--- src/rtl/pipe_ctrl_if.sv ---
// Handshake/control bundle between the pipeline datapath (master) and pipe_ctrl (slave).
// Carries hazard inputs from D/E/M and the stage-register enables/clears back.
interface pipe_ctrl_if;
  logic [4:0]  id_rs;
  logic [4:0]  id_rt;
  logic        id_uses_rs;
  logic        id_uses_rt;
  logic [4:0]  ex_wba;
  logic        ex_is_load;
  logic        ex_div_start;
  logic        ibus_busy;
  logic        dbus_busy;
  logic        exc_req;
  logic [31:0] exc_target;

  logic        en_F;
  logic        en_D;
  logic        en_E;
  logic        en_M;
  logic        en_W;
  logic        clear_E;
  logic        clear_M;
  logic        flush;
  logic        redirect_valid;
  logic [31:0] redirect_pc;
  logic        div_busy;

  modport master (
    output id_rs, id_rt, id_uses_rs, id_uses_rt, ex_wba, ex_is_load,
           ex_div_start, ibus_busy, dbus_busy, exc_req, exc_target,
    input  en_F, en_D, en_E, en_M, en_W, clear_E, clear_M, flush,
           redirect_valid, redirect_pc, div_busy
  );

  modport slave (
    input  id_rs, id_rt, id_uses_rs, id_uses_rt, ex_wba, ex_is_load,
           ex_div_start, ibus_busy, dbus_busy, exc_req, exc_target,
    output en_F, en_D, en_E, en_M, en_W, clear_E, clear_M, flush,
           redirect_valid, redirect_pc, div_busy
  );
endinterface

--- src/rtl/pipe_ctrl.sv ---
// Pipeline controller: load-use bubbles, AXI freeze, divide hold and deferred exception flush.
// Outputs are combinational from state and inputs. STALL_CNT_EN adds stall/flush counters.
module pipe_ctrl #(
  parameter int DIV_CYCLES = 32
) (
  input  logic         clk,
  input  logic         rst,
  pipe_ctrl_if.slave   pif
`ifdef STALL_CNT_EN
  ,
  output logic [31:0]  stall_cnt,
  output logic [15:0]  flush_cnt
`endif
);

  localparam int CW = $clog2(DIV_CYCLES + 1);
  localparam logic [CW-1:0] DIV_LOAD = CW'(DIV_CYCLES - 1);
  localparam logic [CW-1:0] CNT_ONE  = CW'(1);

  typedef enum logic [1:0] {
    S_RUN      = 2'd0,
    S_DIV_WAIT = 2'd1,
    S_DRAIN    = 2'd2,
    S_FLUSH    = 2'd3
  } state_t;

  state_t        state_q, state_d;
  logic [CW-1:0] cnt_q, cnt_d;
  logic [31:0]   target_q, target_d;

  // Enables packed as {F, D, E, M, W}.
  logic [4:0] en;
  logic       clear_e;
  logic       clear_m;
  logic       flush;
  logic       redirect_valid;
  logic       div_busy;
  logic       bus_busy;
  logic       load_use;

  assign bus_busy = pif.ibus_busy | pif.dbus_busy;
  assign load_use = pif.ex_is_load && (pif.ex_wba != 5'd0) &&
                    ((pif.id_uses_rs && (pif.id_rs == pif.ex_wba)) ||
                     (pif.id_uses_rt && (pif.id_rt == pif.ex_wba)));

  always_comb begin
    state_d        = state_q;
    cnt_d          = cnt_q;
    target_d       = target_q;
    en             = 5'b11111;
    clear_e        = 1'b0;
    clear_m        = 1'b0;
    flush          = 1'b0;
    redirect_valid = 1'b0;
    div_busy       = 1'b0;

    case (state_q)
      S_RUN: begin
        if (pif.exc_req) begin
          en       = 5'b00000;
          target_d = pif.exc_target;
          state_d  = bus_busy ? S_DRAIN : S_FLUSH;
        end else if (bus_busy) begin
          en = 5'b00000;
        end else if (pif.ex_div_start) begin
          // The start cycle is the first of the DIV_CYCLES hold cycles.
          en       = 5'b00011;
          clear_m  = 1'b1;
          div_busy = 1'b1;
          cnt_d    = DIV_LOAD;
          state_d  = S_DIV_WAIT;
        end else if (load_use) begin
          en      = 5'b00111;
          clear_e = 1'b1;
        end
      end

      S_DIV_WAIT: begin
        if (pif.exc_req) begin
          // An older instruction in M faulted: the divide result is discarded.
          en       = 5'b00000;
          cnt_d    = '0;
          target_d = pif.exc_target;
          state_d  = bus_busy ? S_DRAIN : S_FLUSH;
        end else begin
          div_busy = 1'b1;
          cnt_d    = cnt_q - CNT_ONE;
          if (cnt_q == CNT_ONE) begin
            state_d = S_RUN;
          end
          if (bus_busy) begin
            en = 5'b00000;
          end else begin
            en      = 5'b00011;
            clear_m = 1'b1;
          end
        end
      end

      S_DRAIN: begin
        // AXI transfers cannot be cancelled; later exceptions lose to the pending one.
        en = 5'b00000;
        if (!bus_busy) begin
          state_d = S_FLUSH;
        end
      end

      S_FLUSH: begin
        flush          = 1'b1;
        redirect_valid = 1'b1;
        state_d        = S_RUN;
      end

      default: begin
        state_d = S_RUN;
      end
    endcase
  end

  always_ff @(posedge clk) begin
    if (rst) begin
      state_q  <= S_RUN;
      cnt_q    <= '0;
      target_q <= '0;
    end else begin
      state_q  <= state_d;
      cnt_q    <= cnt_d;
      target_q <= target_d;
    end
  end

  assign pif.en_F           = en[4];
  assign pif.en_D           = en[3];
  assign pif.en_E           = en[2];
  assign pif.en_M           = en[1];
  assign pif.en_W           = en[0];
  assign pif.clear_E        = clear_e;
  assign pif.clear_M        = clear_m;
  assign pif.flush          = flush;
  assign pif.redirect_valid = redirect_valid;
  assign pif.redirect_pc    = target_q;
  assign pif.div_busy       = div_busy;

`ifdef STALL_CNT_EN
  logic [31:0] stall_cnt_q, stall_cnt_d;
  logic [15:0] flush_cnt_q, flush_cnt_d;

  always_comb begin
    stall_cnt_d = stall_cnt_q;
    flush_cnt_d = flush_cnt_q;
    if (!en[4]) begin
      stall_cnt_d = stall_cnt_q + 32'd1;
    end
    if (flush) begin
      flush_cnt_d = flush_cnt_q + 16'd1;
    end
  end

  always_ff @(posedge clk) begin
    if (rst) begin
      stall_cnt_q <= '0;
      flush_cnt_q <= '0;
    end else begin
      stall_cnt_q <= stall_cnt_d;
      flush_cnt_q <= flush_cnt_d;
    end
  end

  assign stall_cnt = stall_cnt_q;
  assign flush_cnt = flush_cnt_q;
`endif

endmodule
--- src/flat_wrapper.sv ---
// flat-port wrapper written by rule: the top's interface ports become plain ports
module pipe_ctrl_flat 
#(
  parameter int DIV_CYCLES = 32
)
  (clk, rst, pif_id_rs, pif_id_rt, pif_id_uses_rs, pif_id_uses_rt, pif_ex_wba, pif_ex_is_load, pif_ex_div_start, pif_ibus_busy, pif_dbus_busy, pif_exc_req, pif_exc_target, pif_en_F, pif_en_D, pif_en_E, pif_en_M, pif_en_W, pif_clear_E, pif_clear_M, pif_flush, pif_redirect_valid, pif_redirect_pc, pif_div_busy);
  pipe_ctrl_if pif_i ();
  input  logic clk;
  input  logic rst;
  input wire logic [$bits(pif_i.id_rs)-1:0] pif_id_rs;
  input wire logic [$bits(pif_i.id_rt)-1:0] pif_id_rt;
  input wire logic [$bits(pif_i.id_uses_rs)-1:0] pif_id_uses_rs;
  input wire logic [$bits(pif_i.id_uses_rt)-1:0] pif_id_uses_rt;
  input wire logic [$bits(pif_i.ex_wba)-1:0] pif_ex_wba;
  input wire logic [$bits(pif_i.ex_is_load)-1:0] pif_ex_is_load;
  input wire logic [$bits(pif_i.ex_div_start)-1:0] pif_ex_div_start;
  input wire logic [$bits(pif_i.ibus_busy)-1:0] pif_ibus_busy;
  input wire logic [$bits(pif_i.dbus_busy)-1:0] pif_dbus_busy;
  input wire logic [$bits(pif_i.exc_req)-1:0] pif_exc_req;
  input wire logic [$bits(pif_i.exc_target)-1:0] pif_exc_target;
  output wire logic [$bits(pif_i.en_F)-1:0] pif_en_F;
  output wire logic [$bits(pif_i.en_D)-1:0] pif_en_D;
  output wire logic [$bits(pif_i.en_E)-1:0] pif_en_E;
  output wire logic [$bits(pif_i.en_M)-1:0] pif_en_M;
  output wire logic [$bits(pif_i.en_W)-1:0] pif_en_W;
  output wire logic [$bits(pif_i.clear_E)-1:0] pif_clear_E;
  output wire logic [$bits(pif_i.clear_M)-1:0] pif_clear_M;
  output wire logic [$bits(pif_i.flush)-1:0] pif_flush;
  output wire logic [$bits(pif_i.redirect_valid)-1:0] pif_redirect_valid;
  output wire logic [$bits(pif_i.redirect_pc)-1:0] pif_redirect_pc;
  output wire logic [$bits(pif_i.div_busy)-1:0] pif_div_busy;
  assign pif_i.id_rs = pif_id_rs;
  assign pif_i.id_rt = pif_id_rt;
  assign pif_i.id_uses_rs = pif_id_uses_rs;
  assign pif_i.id_uses_rt = pif_id_uses_rt;
  assign pif_i.ex_wba = pif_ex_wba;
  assign pif_i.ex_is_load = pif_ex_is_load;
  assign pif_i.ex_div_start = pif_ex_div_start;
  assign pif_i.ibus_busy = pif_ibus_busy;
  assign pif_i.dbus_busy = pif_dbus_busy;
  assign pif_i.exc_req = pif_exc_req;
  assign pif_i.exc_target = pif_exc_target;
  assign pif_en_F = pif_i.en_F;
  assign pif_en_D = pif_i.en_D;
  assign pif_en_E = pif_i.en_E;
  assign pif_en_M = pif_i.en_M;
  assign pif_en_W = pif_i.en_W;
  assign pif_clear_E = pif_i.clear_E;
  assign pif_clear_M = pif_i.clear_M;
  assign pif_flush = pif_i.flush;
  assign pif_redirect_valid = pif_i.redirect_valid;
  assign pif_redirect_pc = pif_i.redirect_pc;
  assign pif_div_busy = pif_i.div_busy;
  pipe_ctrl #(.DIV_CYCLES(DIV_CYCLES)) u_core (.clk(clk), .rst(rst), .pif(pif_i));
endmodule
--- config.mk ---
export PLATFORM = asap7
export DESIGN_NAME = pipe_ctrl_flat
export DESIGN_NICKNAME = d
export VERILOG_FILES = /design/src/rtl/pipe_ctrl_if.sv /design/src/rtl/pipe_ctrl.sv /design/src/flat_wrapper.sv
export SDC_FILE = /design/constraint.sdc
export NUM_CORES = 1
export LEC_CHECK = 0
export ABC_AREA = 1
export BUFFER_PORTS_ARGS = -buffer_cell BUFx2_ASAP7_75t_R
export CORE_AREA = 1.5 1.5 8.8 16.2
export CORNER = TC
export CTS_CLUSTER_SIZE = 10
export DETAILED_ROUTE_END_ITERATION = 10
export DIE_AREA = 0 0 10.3 17.7
export HOLD_SLACK_MARGIN = 12.0
export SLEW_MARGIN = 30
export SYNTH_ARGS = -nofsm -noshare
export SYNTH_HDL_FRONTEND = slang
export SYNTH_SLANG_ARGS = --single-unit
--- constraint.sdc ---
# times in ps, capacitances in fF
create_clock -name clk -period 265 [get_ports clk]
set_input_delay 0 -clock clk [delete_from_list [all_inputs] [get_ports clk]]
set_output_delay 0 -clock clk [all_outputs]
set_load 1 [all_outputs]
# == Word-level counts from Yosys, hierarchy flattened ==
# Index checks and enable logic that the tools add are counted.
# totals
ff_bits,40
in_bits,56
output_inout_bits,42
wordCells,64
# op_classes
add_sub_neg,1
eq_ne,13
muxes,34
bitwise,1
n_reduce_logical,12
# op_table
operator,count
$mux W5,5
$mux W6,4
$pmux W5 S3,1
$mux W2,7
$mux W1,13
$pmux W6 S2,1
$eq A5 B5 Y1,2
$ne A2 B2 Y1 const B,4
$pmux W2 S4,1
$reduce_and A4 Y1,2
$eq A6 B1 Y1 const B,1
$ne A3 B3 Y1 const B,2
$sub A6 B1 Y6 const B,1
$reduce_bool A5 Y1,1
$eq A2 B2 Y1 const B,2
$logic_and A1 B1 Y1,4
$pmux W1 S2,2
$ne A3 B2 Y1 const B,1
$eq A2 B1 Y1 const B,1
$logic_not A2 Y1,1
$reduce_and A2 Y1,1
$reduce_bool A2 Y1,1
$reduce_or A2 Y1,1
$logic_or A1 B1 Y1,1
$or A1 B1 Y1,1

# == Depth between registers and ports, before layout ==
# Gate-level depths: netlist of the first run.
# logic_depth
ltp_word,9
mapped_depth,7
depth_no_buf,7

# == Worst setup path after synthesis of the first run ==
# Ideal clock, no wire load.
# synth_timing
kind,register -> register
startpoint,register u_core.cnt_q[0]
endpoint,register u_core.cnt_q[5]
setup_time_ps,20.9
t_arrival_ps,181.5
t_required_ps,244.1
setup_slack_ps,62.5
stages_incl_launch_ff,7
path_buffers,0
period_less_slack_ps,202.5
path_cell_list,DFFHQNx1 > NAND2x1 > NOR2x1 > NAND2x1 > AND2x2 > OAI21x1 > AOI21x1
# synth_via
elab_chain_len,3
# synth_rtl
element,line,text
"start, declared",pipe_ctrl.sv:28,"logic [CW-1:0] cnt_q, cnt_d;"
"start signal, assigned",pipe_ctrl.sv:127,cnt_q <= cnt_d;
$sub A6 B1 Y6,pipe_ctrl.sv:87,cnt_d = cnt_q - CNT_ONE;
$mux W6,pipe_ctrl.sv:79,if (pif.exc_req) begin
$pmux W6 S2,pipe_ctrl.sv:57,case (state_q)
# Every way passes these cells.
# A chain may end at the register's enable or synchronous reset.

# == Worst setup path in the final report of the first run ==
# layout_timing
startpoint,register u_core.state_q[1]
endpoint,output pif_en_F
# layout_via
elab_chain_len,2
word_cells_on_any_way,4
cone_classes,eq/ne (2); mux (1); reduce/logical (1)
# layout_rtl
element,line,text
"start, declared",pipe_ctrl.sv:27,"state_t state_q, state_d;"
"start signal, assigned",pipe_ctrl.sv:126,state_q <= state_d;
"$eq A2 B2 Y1, or another cell as far along",pipe_ctrl.sv:57,
$pmux W5 S3 (*),pipe_ctrl.sv:57,
"end, declared",flat_wrapper.sv:21,output wire logic [$bits(pif_i.en_F)-1:0] pif_en_F;
# Every way passes the cells marked *; elsewhere a longest branch is shown, timed or not.

==> results of run 1 <==
-- worst paths after layout --
check,startpoint,to,slack [ps],cells past startpoint
worst max register to register,u_core.state_q[1],u_core.state_q[0],35,8
worst min register to register,u_core.pif.redirect_pc[10],u_core.pif.redirect_pc[10],67,2
worst min-delay path,pif_exc_target[29],u_core.pif.redirect_pc[29],14,5
worst max-delay path,u_core.state_q[1],pif_en_F,12,6
-- cell usage after synthesis, drive strengths merged --
library cell   n
AND2           5
DFFHQN        40
AO21           6
XOR2          11
NAND2         12
AOI211         1
OR3            3
NAND3          5
OA21          68
AND3           2
AOI21         10
OAI21          4
BUF           14
OR4            1
NOR2          17
INV           50
-- area by class of cell --
cell class | count | area, um2 | area share (%)
Clock inverter | 3 | 0.2187 | 0.4470
Inverter | 50 | 2.347 | 4.797
Sequential cell | 40 | 11.68 | 23.87
Tap cell | 108 | 3.149 | 6.436
Clock buffer | 5 | 0.5103 | 1.043
Timing Repair Buffer | 207 | 15.21 | 31.08
Multi-Input combinational cell | 145 | 15.82 | 32.33
-- cell families after synthesis --
group	count (synthesis)	synth area share [%]
compound gates	89	29.82
xor+xnor	11	5.673
buf+inv	64	11.63
flops	40	37.51
simple gates	45	15.38
-- timing repair --
item	CTS	global route
setup endpoints to repair	3	1
endpoints found under the hold margin	39	1
setup buffers	1	0
hold buffers	103	3
gates resized for setup	0	1
-- power breakdown --
part           internal [W]  total [W]  switching, W  leakage, nW
Combinational     0.0000877   0.000155     0.0000671         32.4
Sequential         0.000197   0.000204    0.00000700         9.09
Clock             0.0000389   0.000101     0.0000626        0.827
Total              0.000323   0.000460      0.000137         42.3
-- registers in the layout (all words and copies together) (netlist names) --
signal / cells
u_core.state_q: 2
u_core.pif.redirect_pc: 32
u_core.cnt_q: 6
-- per-layer routing --
layer	wire length (um)	track usage (%)	vias up	share of wire [%]
M5	41	2.082	0	5.2
M2	328	11.62	1375	42
M3	355	10.08	138	45
M6	0	0	0	0
M1	-	-	1184	-
M4	65	2.256	48	8.2
M7	0	0	-	0
-- per-stage QoR --
stage / setup slack (ps) / total power [W]
6_report: 12.41 / 0.0004601
5_1_grt: 2.276 / 0.0004775
4_1_cts: 4.658 / 0.0004635
3_5_place_dp: 48.27 / 0.0003356
3_3_place_gp: 50.74 / 0.0003355
2_1_floorplan: 62.52 / 0.0003003
-- worst max-delay path, cell delays in order, from the launching register on --
cell and delay, ps:
DFFHQNx1 61, BUFx3 29, AND3x1 25, AND2x2 23
NOR2x1 14, AOI21x1 20, BUFx2 23
==> flow_metrics.tcl, run 1 <==
set metrics [dict create \
    status "complete, no violations" \
    leakage_nw 42.30 \
    mostFrequentLayoutCells "BUFx2 (203), OA21x2 (68), INVx1 (44)" \
    wl_per_cell_um 1.414 \
    postLayoutCoreUtil_pct 46.38 \
    die_w_um 10.30 \
    worstPathArrival_ps 253 \
    yosysUniqueCellTypes 24 \
    placed_area_um2 40.31 \
    setup_tns_ps 0 \
    drv_cap 0 \
    maxSlewViolCount 0 \
    clock_path_buffers 2 \
    clock_latency_ps 57 \
    first_pass_iters 2 \
    ios 98 \
    worst_slew_pin_slew_ps 122.5 \
    syn_inst 249 \
    ys_ff_latch 40 \
    clock_skew_ps 3.131 \
    irDropWorstVdd_v 0.002550 \
    wirelength_um 789 \
    grt_max_degree 35 \
    cts_buffers 5 \
    syn_nets 305 \
    viasPerCell 4.919 \
    antenna_cells 0 \
    rsz0062_at_grt "no" \
    postRouteAntennaNets 0 \
    final-hold-violation-count 0 \
    cp-start-kind "flop" \
    area_growth_pct 57.34 \
    max_clock_freq_ghz 3.959 \
    nets 505 \
    fin_hold_ws_ps 13.98 \
    track_usage_pct 5.314 \
    maxSlewHeadroom_pct 61.73 \
    place_congestion 0.5131 \
    port_buffers 97 \
    synth_top_area_share_pct 37.51 \
    clk_pin_slew_worst_paths_ps 25 \
    cts_tree "done" \
    fin_crit_sh_pct 95.32 \
    critPathRequiredTime_ps 265 \
    start_util_pct 29.48 \
    end_kind "primary output" \
    min_period_ps 252.6 \
    drt_iter0_markers 21 \
    layout_commonest_cell "BUFx2" \
    yosysSeqAreaShare_pct 37.51 \
    crit_fanout 5 \
    avgSynthCellArea_um2 0.1249 \
    drcViolationCount 0 \
    cts-root-buf "BUFx4" \
    synth.area.top_cells "DFFHQNx1 (38%), OA21x2 (22%), INVx1 (6.2%)" \
    drive_gt1_share_pct 69.56 \
    vias 2745 \
    syn_area_um2 31.10 \
    stdcell_count 558 \
    core_area_um2 105.5 \
    path_class "reg -> out" \
    power_density_nw_per_um2 9403 \
    dieArea_um2 182.3 \
    synth_top_area_cell "DFFHQNx1" \
    yosys_warnings 1 \
    grt_pass1_wl_um 1283 \
    dp_hpwl_um 548.3 \
    fillerInstances 545 \
    fp-row-count 54 \
    htreeDepth 2 \
    setup_viol_count_final 0 \
    clock-sinks 40 \
    stdcell_area_um2 48.93 \
    grt-ovfl-total 0 \
    dp.cells 443 \
    hold_path_class "in -> reg" \
    die-height_um 17.70 \
    grt_pass1_vias 2732 \
]
Note: power is estimated with default switching activity, not from simulation.
==> run 2: changes to the inputs <==
Settings changed: CORE_AREA 1.5 1.5 8.8 16.2 to 1.5 1.5 7.9 14.3, DIE_AREA 0 0 10.3 17.7 to 0 0 9.4 15.8, PLACE_DENSITY from default to 0.67.
Clock period 265 ps to 300 ps, I/O delays scaled along.
==> run 2 against run 1 <==
Net effect:
- flip-flop and latch count is the same
- count of clock-buffer cells in the layout rose by 2
- setup slack gained 20 ps
- critical path depth unchanged
- sequential power down 12%
- clock power about the same
- combinational power down 16%
- critical path type unchanged
- largest cell class unchanged
- highest routed layer unchanged
==> flow_metrics.tcl, run 2 (synthesis results as in run 1) <==
set metrics [dict create \
    status "complete, no violations" \
    final-hold-violation-count 0 \
    path_class "reg -> out" \
    area_growth_pct 51.48 \
    fin_crit_sh_pct 89.20 \
    leakage_nw 40.91 \
    fp-row-count 46 \
    cts_resized 0 \
    cp.depth 6 \
    r2r_cells 5 \
    layout_commonest_cell "BUFx2" \
    die-height_um 15.80 \
    setup_viol_count_final 0 \
    mostFrequentLayoutCells "BUFx2 (187), OA21x2 (68), INVx1 (44)" \
    crit_fanout 6 \
    critPathRequiredTime_ps 300 \
    worstPathArrival_ps 268 \
    cts-root-buf "BUFx4" \
    track_usage_pct 6.507 \
    rsz0062_at_grt "no" \
    min_period_ps 267.6 \
    drcViolationCount 0 \
    wirelength_um 790 \
    wl_m4_um 57 \
    clock_latency_ps 56 \
    clock_skew_ps 2.760 \
    grt_pass1_wl_um 1236 \
    setup_tns_ps 0 \
    start_util_pct 39.30 \
    m2Wirelength_um 254 \
    wl_m3_um 410 \
    ios 98 \
    regToRegEndpoint "u_core.state_q[0]" \
    min_to "u_core.pif.redirect_pc[30]" \
    crit_slowest_cell "DFFHQNx1" \
    end_kind "primary output" \
    worstHoldStart "pif_exc_target[30]" \
    largest_reg_flops 32 \
    drv_cap 0 \
    cp-start-kind "flop" \
    irDropWorstVdd_v 0.002459 \
    crit_family "simple AND/OR/NAND/NOR gates" \
    r2r_setup_slack_ps 50 \
    cp_cell_sequence "BUFx3 -> INVx4 -> OR4x1 -> NAND2x2 -> AND2x4 -> BUFx2" \
    cts_setup_buffers 0 \
    max_clock_freq_ghz 3.737 \
    stdcell_count 523 \
    cts_buffers 5 \
    grt_max_degree 35 \
    clock_path_buffers 2 \
    core_area_um2 79.14 \
    power_density_nw_per_um2 8743 \
    maxSlewHeadroom_pct 60.23 \
    r2r_start "u_core.state_q[1]" \
    cts_tree "done" \
    dp_hpwl_um 578.5 \
    dieArea_um2 148.5 \
    port_buffers 97 \
    viasPerCell 5.153 \
    drive_gt1_share_pct 67.98 \
    maxSlewViolCount 0 \
    postRouteAntennaNets 0 \
    grt_pass1_vias 2740 \
    nets 486 \
    antenna_cells 0 \
    grt-ovfl-total 0 \
    die_w_um 9.400 \
    holdPathStages 5 \
    htreeDepth 2 \
    fillerInstances 448 \
    total_power_w 0.0004119 \
    clk_pin_slew_worst_paths_ps 24 \
    place_congestion 0.5109 \
    first_pass_iters 3 \
    critPathMaxStageDelay_ps 64 \
    worst_slew_pin_slew_ps 127.3 \
    dp.cells 426 \
    drt_iter0_markers 18 \
    clock-sinks 40 \
    vias 2695 \
    wl_per_cell_um 1.511 \
    hold_path_class "in -> reg" \
    crit_buf_inv 3 \
]
## run 2: cell count changes in the layout (fill, tap and decap cells not counted)
cell and change:
BUFx2 -16, BUFx6f -1, BUFx3 -1, DFFHQNx1 +1, INVx3 -2, DFFHQNx2 -1
BUFx10 +1
## run 2: per-layer routing
layer	vias up	global-route usage [%]	part of all wire, %
M6	0	0	0
M3	149	14.92	52
M1	1146	-	-
M2	1340	10.73	32
M7	-	0	0
M5	0	3.369	8.6
M4	60	2.365	7.2
## run 2: tightest hold or removal path, stage by stage
cell and delay, ps:
BUFx2 15, BUFx2 17, BUFx2 17, OA21x2 22
OA21x2 16
## run 2: worst max path at each step
| stage | end | slack (ps) | from |
|---|---|---|---|
| 2_1_floorplan | u_core.cnt_q[5] | 98 | u_core.cnt_q[0] |
| 3_3_place_gp | u_core.cnt_q[3] | 74 | u_core.state_q[1] |
| 3_5_place_dp | u_core.state_q[0] | 73 | u_core.state_q[1] |
| 4_1_cts | pif_clear_M | 30 | u_core.state_q[1] |
| 5_1_grt | pif_clear_M | 23 | u_core.state_q[1] |
| 6_report | pif_clear_M | 32 | u_core.state_q[1] |
## run 2: area by class of cell
type	instances	area, um2	area share, %
clock buffers	7	0.7873	1.671
flip-flops and latches	40	11.66	24.76
repair buffers	188	13.73	29.16
inverters	50	2.347	4.983
multi-input cells	145	15.82	33.58
well taps	92	2.683	5.695
clock inverters	1	0.07290	0.1548
## run 2: timing repair
| action | 4_1_cts | 5_1_grt |
|---|---|---|
| hold endpoints to repair | 39 | 7 |
| hold buffers | 82 | 7 |
| setup endpoints to repair | 0 | 0 |
## run 2: power by group
| group | leakage (nW) | internal, W | switching [W] |
|---|---|---|---|
| clock | 1.05 | 0.0000487 | 0.0000530 |
| sequential | 9.03 | 0.000174 | 0.00000643 |
| combinational | 30.8 | 0.0000722 | 0.0000576 |
| total | 40.9 | 0.000295 | 0.000117 |
## run 2: through the flow
stage                     util (%)  worst slack, ps  instance area (um2)  hold slack [ps]
after floorplan                  -            97.52                31.10            19.66
after global placement       50.24            74.08                39.76            30.15
after detailed placement     50.24            72.51                39.76            30.11
after CTS                    58.88            30.19                46.60            12.10
after global routing         59.52            22.99                47.11            12.00
final                        59.52            32.39                47.11            13.19
==> run 3: changes to the inputs <==
--- a/config.mk
+++ b/config.mk
@@ -9,3 +9,3 @@
 export BUFFER_PORTS_ARGS = -buffer_cell BUFx2_ASAP7_75t_R
-export CORE_AREA = 1.5 1.5 7.9 14.3
+export CORE_AREA = 1.5 1.5 9.5 9.7
 export CORNER = TC
@@ -13,5 +13,5 @@
 export DETAILED_ROUTE_END_ITERATION = 10
-export DIE_AREA = 0 0 9.4 15.8
+export DIE_AREA = 0 0 11 11.2
 export HOLD_SLACK_MARGIN = 12.0
-export PLACE_DENSITY = 0.67
+export PLACE_DENSITY = 0.81
 export SLEW_MARGIN = 30
==> constraint.sdc (replaced) <==
# times in ps, capacitances in fF
create_clock -name clk -period 300 [get_ports clk]
set_input_delay 60 -clock clk [delete_from_list [all_inputs] [get_ports clk]]
set_output_delay 60 -clock clk [all_outputs]
set_load 1 [all_outputs]
==> run 3 against run 2 <==
Net effect:
- combinational power is 14% lower
- first-iteration DRC count is 130% higher
- core utilization is 5.9 points higher
- non-clock buffer count is 83 lower
- clock power is 18% higher
- critical path depth is 1 lower
- register-to-register slack worse by 15 ps
- the flow now finishes with violations (negative setup slack)
- cell area is 14% lower
- count of clock-buffer cells in the layout stayed put
- largest power group unchanged
- critical path type unchanged
==> flow_metrics.tcl, run 3 (synthesis results as in run 1) <==
set metrics [dict create \
    grt_max_degree 35 \
    cts_tree "done" \
    worstPathArrival_ps 246 \
    track_usage_pct 6.785 \
    clock_latency_ps 54 \
    crit_family "simple AND/OR/NAND/NOR gates" \
    drive_gt1_share_pct 61.21 \
    hold_path_class "in -> reg" \
    layout_commonest_cell "BUFx2" \
    rsz0062_at_grt "yes" \
    final-hold-violation-count 0 \
    largest_reg_flops 32 \
    crit_buf_inv 2 \
    min_period_ps 305.5 \
    postLayoutCoreUtil_pct 65.40 \
    cts_buffers 5 \
    failed_checks "negative setup slack" \
    hold_buffers 0 \
    wirelength_um 674 \
    leakage_nw 36.77 \
    r2r_setup_slack_ps 36 \
    grt_pass1_wl_um 1093 \
    clock-sinks 40 \
    fp-row-count 29 \
    viasPerCell 5.828 \
    port_buffers 97 \
    cp-start-kind "flop" \
    stdcell_area_um2 40.65 \
    maxSlewViolCount 0 \
    cp_cell_sequence "INVx2 -> OR4x1 -> NAND2x2 -> AND2x4 -> BUFx6f" \
    postRouteAntennaNets 0 \
    antenna_cells 0 \
    grt-ovfl-total 0 \
    core_area_um2 62.15 \
    crit_start "u_core.state_q[0]" \
    maxSlewHeadroom_pct 60.53 \
    first_pass_iters 3 \
    die-height_um 11.20 \
    mostFrequentLayoutCells "BUFx2 (98), OA21x2 (68), INVx1 (43)" \
    r2r_start "u_core.state_q[1]" \
    wl_per_cell_um 1.660 \
    critPathRequiredTime_ps 240 \
    placed_area_um2 38.83 \
    path_class "reg -> out" \
    end_kind "primary output" \
    worst_slew_pin_slew_ps 126.3 \
    crit_end "pif_clear_M" \
    drv_cap 0 \
    irDropWorstVdd_v 0.002955 \
    fin_crit_sh_pct 101.8 \
    dieArea_um2 123.2 \
    worst_slack_ps -5.538 \
    critPathMaxStageDelay_ps 78 \
    nets 403 \
    dp_hpwl_um 536.7 \
    r2r_cells 5 \
    setup_viol_count_final 3 \
    start_util_pct 50.03 \
    drcViolationCount 0 \
    regToRegEndpoint "u_core.pif.redirect_pc[8]" \
    clock_skew_ps 5.007 \
    die_w_um 11 \
    power_density_nw_per_um2 10160 \
    cts-root-buf "BUFx2" \
    ios 98 \
    drt_iter0_markers 42 \
    htreeDepth 2 \
    crit_fanout 5 \
    vias 2366 \
    crit_slowest_cell "DFFHQNx2" \
    cp.depth 5 \
    grt_pass1_vias 2245 \
    clk_pin_slew_worst_paths_ps 40 \
    area_growth_pct 30.71 \
    status "finished with violations" \
    clock_path_buffers 2 \
    max_clock_freq_ghz 3.273 \
    place_congestion 0.5468 \
]
## run 3: timing repair
item | CTS | global route
resized for setup | 5 | 3
setup buffers | 3 | 3
endpoints found under the setup margin | 8 | 5
pin swaps | 3 | 3
## run 3: how the worst min path moves through the flow
stage                                            to  slack, ps                       from  cells past startpoint
after floorplan           u_core.pif.redirect_pc[0]         69  u_core.pif.redirect_pc[0]                      2
after global placement    u_core.pif.redirect_pc[0]         67  u_core.pif.redirect_pc[0]                      2
after detailed placement  u_core.pif.redirect_pc[0]         67  u_core.pif.redirect_pc[0]                      2
after CTS                           u_core.cnt_q[5]         22                        rst                      2
after global routing                u_core.cnt_q[5]         20                        rst                      2
final                               u_core.cnt_q[5]         23                        rst                      2
## run 3: final cells by class
type                            count  area, um2
Timing Repair Buffer              105      8.004
Multi-Input combinational cell    145      15.82
Tap cell                           58      1.691
Inverter                           50      2.362
Sequential cell                    40      11.69
Fill cell                         326      21.51
Clock inverter                      1    0.07290
Clock buffer                        7      1.006
## run 3: metrics by stage
step	hold slack [ps]	cells	TNS (ps)	setup slack [ps]	power [W]
after global placement	67.02	392	0	27.40	0.0002952
after CTS	22.34	403	-22.23	-7.470	0.0004126
final	23.23	406	-8.641	-5.538	0.0004128
after detailed placement	67.19	392	0	25.95	0.0002960
after floorplan	69.47	249	0	59.58	0.0002653
after global routing	20.17	406	-41.07	-14.08	0.0004249
## run 3: metal layers
metal  track usage (%)  wire length (um)
M5               2.240                33
M3               12.36               282
M6                   0                 0
M4               3.583                77
M2               15.04               280
M7                   0                 0
## run 3: report_power, final
part	switching [W]	leakage, nW	internal (W)
sequential	0.00000649	9.14	0.000173
clock	0.0000551	1.44	0.0000653
combinational	0.0000525	26.2	0.0000599
